**config.mk**
```make
export PLATFORM = ihp-sg13g2
export DESIGN_NAME = microtile_bist
export DESIGN_NICKNAME = d
export VERILOG_FILES = /design/src/rtl/microtile_bist.sv
export SDC_FILE = /design/constraint.sdc
export NUM_CORES = 1
export LEC_CHECK = 0
export ABC_AREA = 1
export BUFFER_PORTS_ARGS = -buffer_cell sg13g2_buf_2
export CORE_MARGIN = 25
export CORE_UTILIZATION = 45
export CTS_BUF_LIST = sg13g2_buf_16
export DETAILED_ROUTE_END_ITERATION = 12
export GPL_TIMING_DRIVEN = 0
export PLACE_DENSITY = 0.76
export SLEW_MARGIN = 20
export SYNTH_ARGS = -nofsm -noshare
export SYNTH_HDL_FRONTEND = slang
export SYNTH_SLANG_ARGS = --single-unit
```
**constraint.sdc**
```tcl
create_clock -name clk -period 1.25 [get_ports clk]
set_clock_uncertainty 0.1 [all_clocks]
set_input_delay 0.125 -clock clk [delete_from_list [all_inputs] [get_ports clk]]
set_output_delay 0.125 -clock clk [all_outputs]
set_load 0.005 [all_outputs]
```
**src/rtl/microtile_bist.sv**
```systemverilog
// Built-in self-test driver for a combinational tile: LFSR stimulus, MISR response compaction.
// Optional two-cycle apply/absorb vectors with `define MICROTILE_BIST_SETTLE_EN.
module microtile_bist #(
    parameter int          N_VECTORS = 255,
    parameter logic [7:0]  SEED      = 8'hA5,
    parameter logic [15:0] GOLDEN    = 16'h0100
) (
    input  logic        clk,
    input  logic        rst_n,
    input  logic        ena,
    input  logic        start,
    output logic [7:0]  tile_ui_in,
    input  logic [7:0]  tile_uo_out,
    output logic        busy,
    output logic        done,
    output logic        pass,
    output logic [15:0] signature
);

    typedef enum logic [1:0] {
        S_IDLE   = 2'd0,
        S_RUN    = 2'd1,
        S_DONE   = 2'd2
`ifdef MICROTILE_BIST_SETTLE_EN
        , S_SETTLE = 2'd3
`endif
    } state_t;

    localparam logic [7:0] LAST = 8'(N_VECTORS - 1);

    state_t      r_state;
    state_t      w_state_nxt;
    logic [7:0]  r_lfsr;
    logic [7:0]  w_lfsr_nxt;
    logic [7:0]  r_count;
    logic [7:0]  w_count_nxt;
    logic [15:0] r_misr;
    logic [15:0] w_misr_nxt;
    logic        w_absorb;
    logic        w_lfsr_fb;
    logic        w_misr_fb;

    assign w_lfsr_fb = r_lfsr[7] ^ r_lfsr[5] ^ r_lfsr[4] ^ r_lfsr[3];
    assign w_misr_fb = r_misr[15] ^ r_misr[13] ^ r_misr[12] ^ r_misr[10];

    always_comb begin
        // NOTE: every signal gets its hold value first so no path leaves it unassigned (no latch).
        w_state_nxt = r_state;
        w_lfsr_nxt  = r_lfsr;
        w_misr_nxt  = r_misr;
        w_count_nxt = r_count;
        w_absorb    = 1'b0;

        if (ena) begin
            case (r_state)
                S_IDLE, S_DONE: begin
                    if (start) begin
                        w_state_nxt = S_RUN;
                        w_lfsr_nxt  = SEED;
                        w_misr_nxt  = 16'h0000;
                        w_count_nxt = 8'h00;
                    end
                end
`ifdef MICROTILE_BIST_SETTLE_EN
                S_RUN:    w_state_nxt = S_SETTLE;
                S_SETTLE: w_absorb    = 1'b1;
`else
                S_RUN:    w_absorb    = 1'b1;
`endif
                default:  w_state_nxt = S_IDLE;
            endcase
        end

        // The tile response is sampled while the current LFSR byte is still on its inputs.
        if (w_absorb) begin
            w_misr_nxt  = {r_misr[14:0], w_misr_fb} ^ {8'h00, tile_uo_out};
            w_lfsr_nxt  = {r_lfsr[6:0], w_lfsr_fb};
            w_count_nxt = r_count + 8'd1;
            w_state_nxt = (r_count == LAST) ? S_DONE : S_RUN;
        end
    end

    // NOTE: sequential state uses non-blocking assignments so all registers update together.
    always_ff @(posedge clk or negedge rst_n) begin
        if (!rst_n) begin
            r_state <= S_IDLE;
            r_lfsr  <= 8'h00;
            r_misr  <= 16'h0000;
            r_count <= 8'h00;
        end else begin
            r_state <= w_state_nxt;
            r_lfsr  <= w_lfsr_nxt;
            r_misr  <= w_misr_nxt;
            r_count <= w_count_nxt;
        end
    end

`ifdef MICROTILE_BIST_SETTLE_EN
    assign busy = (r_state == S_RUN) || (r_state == S_SETTLE);
`else
    assign busy = (r_state == S_RUN);
`endif
    assign done       = (r_state == S_DONE);
    assign pass       = done && (r_misr == GOLDEN);
    assign tile_ui_in = busy ? r_lfsr : 8'h00;
    assign signature  = r_misr;

endmodule

```
; ---- Word level (Yosys, flattened, before mapping)
; Index checks and enable logic that the tools add are counted.
; Widths: inputs -> output; s select.
[totals]
register_bits = 34
latch_bits = 0
ramBits = 0
mem_bits_ro = 0
inputBits = 12
word_cells = 46
n_memories = 0
[classes]
add_sub_neg = 1
mul = 0
div = 0
order_cmp = 0
eq_ne = 6
n_shift = 0
mux = 20
bitwise_logic = 7
n_reduce_logical = 8
[op_table]
columns = cell, count
row1 = $mux 8, 9
row2 = $mux 16, 4
row3 = $eq 16x9->1 const B, 1
row4 = $xor 16x8->16, 1
row5 = $add 8x1->8 const B, 1
row6 = $eq 8x8->1 const B, 1
row7 = $mux 2, 4
row8 = $reduce_and 3->1, 2
row9 = $reduce_bool 2->1, 3
row10 = $xor 1x1->1, 6
row11 = $pmux 2 s2, 1
row12 = $ne 3x3->1 const B, 1
row13 = $eq 2x1->1 const B, 1
row14 = $eq 2x2->1 const B, 1
row15 = $logic_not 2->1, 1
row16 = $mux 1, 2
row17 = $ne 2x1->1 const B, 1
row18 = $reduce_or 2->1, 1
row19 = $logic_and 1x1->1, 1

; ---- Depth between registers and ports, before layout
[logic_depth]
depth_word = 5
mapped_depth = 8
mapped_depth_nobuf = 8

; ---- Worst setup path after synthesis
; Ideal clock, no wire load.
[synth_path]
path_kind = flip-flop to flip-flop
from = reg r_state[0]
to = reg r_misr[13] (netlist: signature[13])
setup_ns = 0.128
t_arrival_ns = 0.681
t_required_ns = 1.022
path_slack_ns = 0.342
stages_incl_launch_ff = 8
path_buffers = 2
period_less_slack_ns = 0.908
path_cell_list = dfrbpq_1 -> o21ai_1 -> inv_1 -> o21ai_1 -> buf_4 -> buf_8 -> nand2_1 -> o21ai_1
[synth_between]
elab_chain_len = 5
elab_cells_between_ends = 11
[synth_lines]
columns = element, line
row1 = start: declaration, 31  ; state_t r_state;
row2 = start signal: assignment, 91  ; r_state <= w_state_nxt;
row3 = $eq 2x1->1, 55  ; case (r_state)
row4 = $mux 1, 55
row5 = $mux 1, 54  ; if (ena) begin
row6 = $reduce_bool 2->1 (no line), -
row7 = $reduce_and 3->1 (no line), -
row8 = end signal: assignment, 93  ; r_misr <= w_misr_nxt;
row9 = end: declaration, 37  ; logic [15:0] r_misr;
; Parallel ways exist; a longest one is shown, timed or not.
; A chain may end at the register's enable or synchronous reset.

; ---- Final worst setup path
; Ends and elaborated chain as after synthesis.

==> results.toml <==
[status]
status = "finished, final reports clean"

[global_route]
track_usage = 0.0523
grt_pass1_vias = 1513
grt.overflow.total = 0
grt_max_degree = 9
antenna_found_initial = 0
grt_pass1_wl_mm = 10.0

[worst_hold_path]
min_path_type = "input pin to flip-flop"
holdPathEnd = "signature[3]"
hold_depth = 3
hold_start = "tile_uo_out[3]"

[clocking]
cts_tree = "done"
cts_buffers = 9
cts.sinks = 34
clk_pin_slew_worst_paths_ns = 0.02
root_buffer = "buf_16"
clock_latency_ns = 0.16
cts_hold_repair.buffers = 0
htreeDepth = 3
cts_buffer_depth = 2

[floorplanning]
fp.dieArea_mm2 = 0.0176
io_pins = 39
die_x_um = 133
start_util = 0.473
fp.coreArea_mm2 = 0.00652
tapCellCount = 0
rows = 21
die_h_um = 133

[logic_synthesis]
ys_ff_latch = 34
synth_cell_types = 22
syn-cell-area_mm2 = 0.00308
synthTopCellsByArea = "dfrbpq_1 54%, o21ai_1 11%, nand2_1 9.2%, inv_1 6.7%, nand3_1 3.2%"
synthesis.nets = 219
synthSimpleGateAreaFrac = 0.188
yosysWarningCount = 1
synth_xor_area_frac = 0.0141
synth_compound_area_frac = 0.160
synth_cells = 207
synth_area_leader_cell = "dfrbpq_1"
ys_seq_area_frac = 0.540
synth_comb_area_leader = "simple AND/OR/NAND/NOR gates"
synth_top_area_frac = 0.540
muxShareOfSynthArea = 0
avgSynthCellArea_um2 = 14.9

[layout]
finalNetCount = 282
syn2layout_area_growth_pct = 29.6
drive_gt1_frac = 0.215
antenna_cells = 0
mostFrequentLayoutCell = "inv_1"
final_cell_mix = "44 x inv_1, 43 x buf_2, 39 x nand2_1, 38 x o21ai_1, 34 x dfrbpq_1"
layout.cells.non_filler = 274

[worst_setup_path]
crit_required_ns = 1.17
worst-path-max-fanout = 8
crit_type = "flip-flop to flip-flop"
crit_family = "buffers and inverters"
critPathLaunchType = "flip-flop"
r2r_start = "r_state[0]"
reg2regPathDepth = 9
cp.arrival_ns = 1.11
reg2reg_slack_ns = 0.07
crit_path_end_kind = "flip-flop"
cp_cell_sequence = "o21ai_1 -> inv_1 -> o21ai_1 -> buf_4 -> buf_8 -> buf_8 -> buf_4 -> nand2_1 -> o21ai_1"
critPathSlowestCell = "dfrbpq_1"
cpMostUsedCell = "o21ai_1"
r2r-end = "signature[13]"
cp.buffers_inverters = 5
cp_slowest_stage_delay_ns = 0.20
startpoint = "r_state[0]"

[power]
static-leakage-power_nw = 184
cellPowerDensity_mw_per_mm2 = 986
report.power.total_mw = 3.94
peakVddDrop_mv = 7.74

[sta]
finalMaxSlewViolations = 0
setup_viol = 0
final_hold_viol_count = 0
tightest_slew_ns = 0.274
final.min_clock_period_ns = 1.18
min_period_over_period = 0.946
drv_fanout = 0
fmax_mhz = 845
maxSlewHeadroom = 0.891

[place]
port_buffers = 38
globalplace.congestion = 0.486
dp_hpwl_mm = 5.05
dpl.cell_count = 257

[route]
drc_errors = 0
wl_mm = 6.66
drt_iter0_markers = 68
first_pass_iters = 4
dr_total_vias = 1534
ant_nets = 0
via_per_inst = 5.60
wire_per_inst_um = 24.3

[run]
cap_viol_max_count = 0
[area by class of cell]
class                   count  area, um^2
plain buffers               7        87.1
repair buffers             52         474
multi-input cells         127        1120
clock inverters             6        32.7
flip-flops and latches     34        1670
fillers                   352        2520
inverters                  39         214
clock buffers               9         408
[per-stage QoR]
step | cell area [um^2] | hold slack [ns] | TNS [ns] | utilization | worst slack, ns
after global placement | 3430 | 0.181 | 0 | 0.526 | 0.239
final | 4000 | 0.0930 | 0 | 0.614 | 0.0669
after CTS | 3970 | 0.0869 | 0 | 0.609 | 0.00680
after detailed placement | 3520 | 0.185 | -1.17 | 0.540 | -0.180
after global routing | 4000 | 0.0860 | -0.0576 | 0.614 | -0.0226
after floorplan | 3080 | 0.122 | 0 | - | 0.342
[synth_stat cells]
library cell and count:
nand2_1 39, inv_1 38, o21ai_1 38, dfrbpq_1 34, nor2_1 13, nand3_1 11
a21o_1 7, nand4_1 4, a21oi_1 3, a22oi_1 3, buf_2 3, buf_4 2
nor4_1 2, xnor2_1 2, buf_1 1, buf_8 1, inv_2 1, nand2b_1 1
nor2_2 1, nor2b_1 1, nor3_1 1, xor2_1 1
[worst max path at each step]
stage	to	slack, ns	depth (start not counted)
floorplan	signature[13]	0.34	7
global placement	r_count[7]	0.24	7
detailed placement	signature[13]	-0.18	9
CTS	signature[13]	0.007	9
global route	signature[11]	-0.02	9
finish	signature[13]	0.07	9
[routing by layer]
metal	wire length (um)	global-route usage	vias to the layer above
Metal1	-	-	826
Metal2	3940	0.142	682
Metal3	2590	0.0753	26
Metal4	128	0	0
Metal5	0	0	-
[state kept, by name, summed over array words and instances (netlist names)]
register / cells
r_state: 2
r_count: 8
r_lfsr: 8
signature: 16
[power by group]
part | switching (mW) | internal (mW)
combinational | 0.307 | 0.255
sequential | 0.132 | 1.80
clock | 0.394 | 1.06
total | 0.834 | 3.11
[tightest hold or removal path: cells and delay by family]
family | cells | cell delay [ns]
compound gates | 2 | 0.14
buf+inv | 1 | 0.06
[timing repair]
item                       CTS  global route
setup buffers                0             2
gates resized for setup      3             4
setup endpoints to repair    8            15
[kinds of logic (layout without fill, tap and decap cells)]
kind of cell,Yosys count,after routing
AND/OR/NAND/NOR,73,73
flip-flops,34,34
AO/OA/AOI/OAI,51,51
XOR/XNOR,3,3
buffers and inverters,46,113
Power figures use the tool's default switching activity.
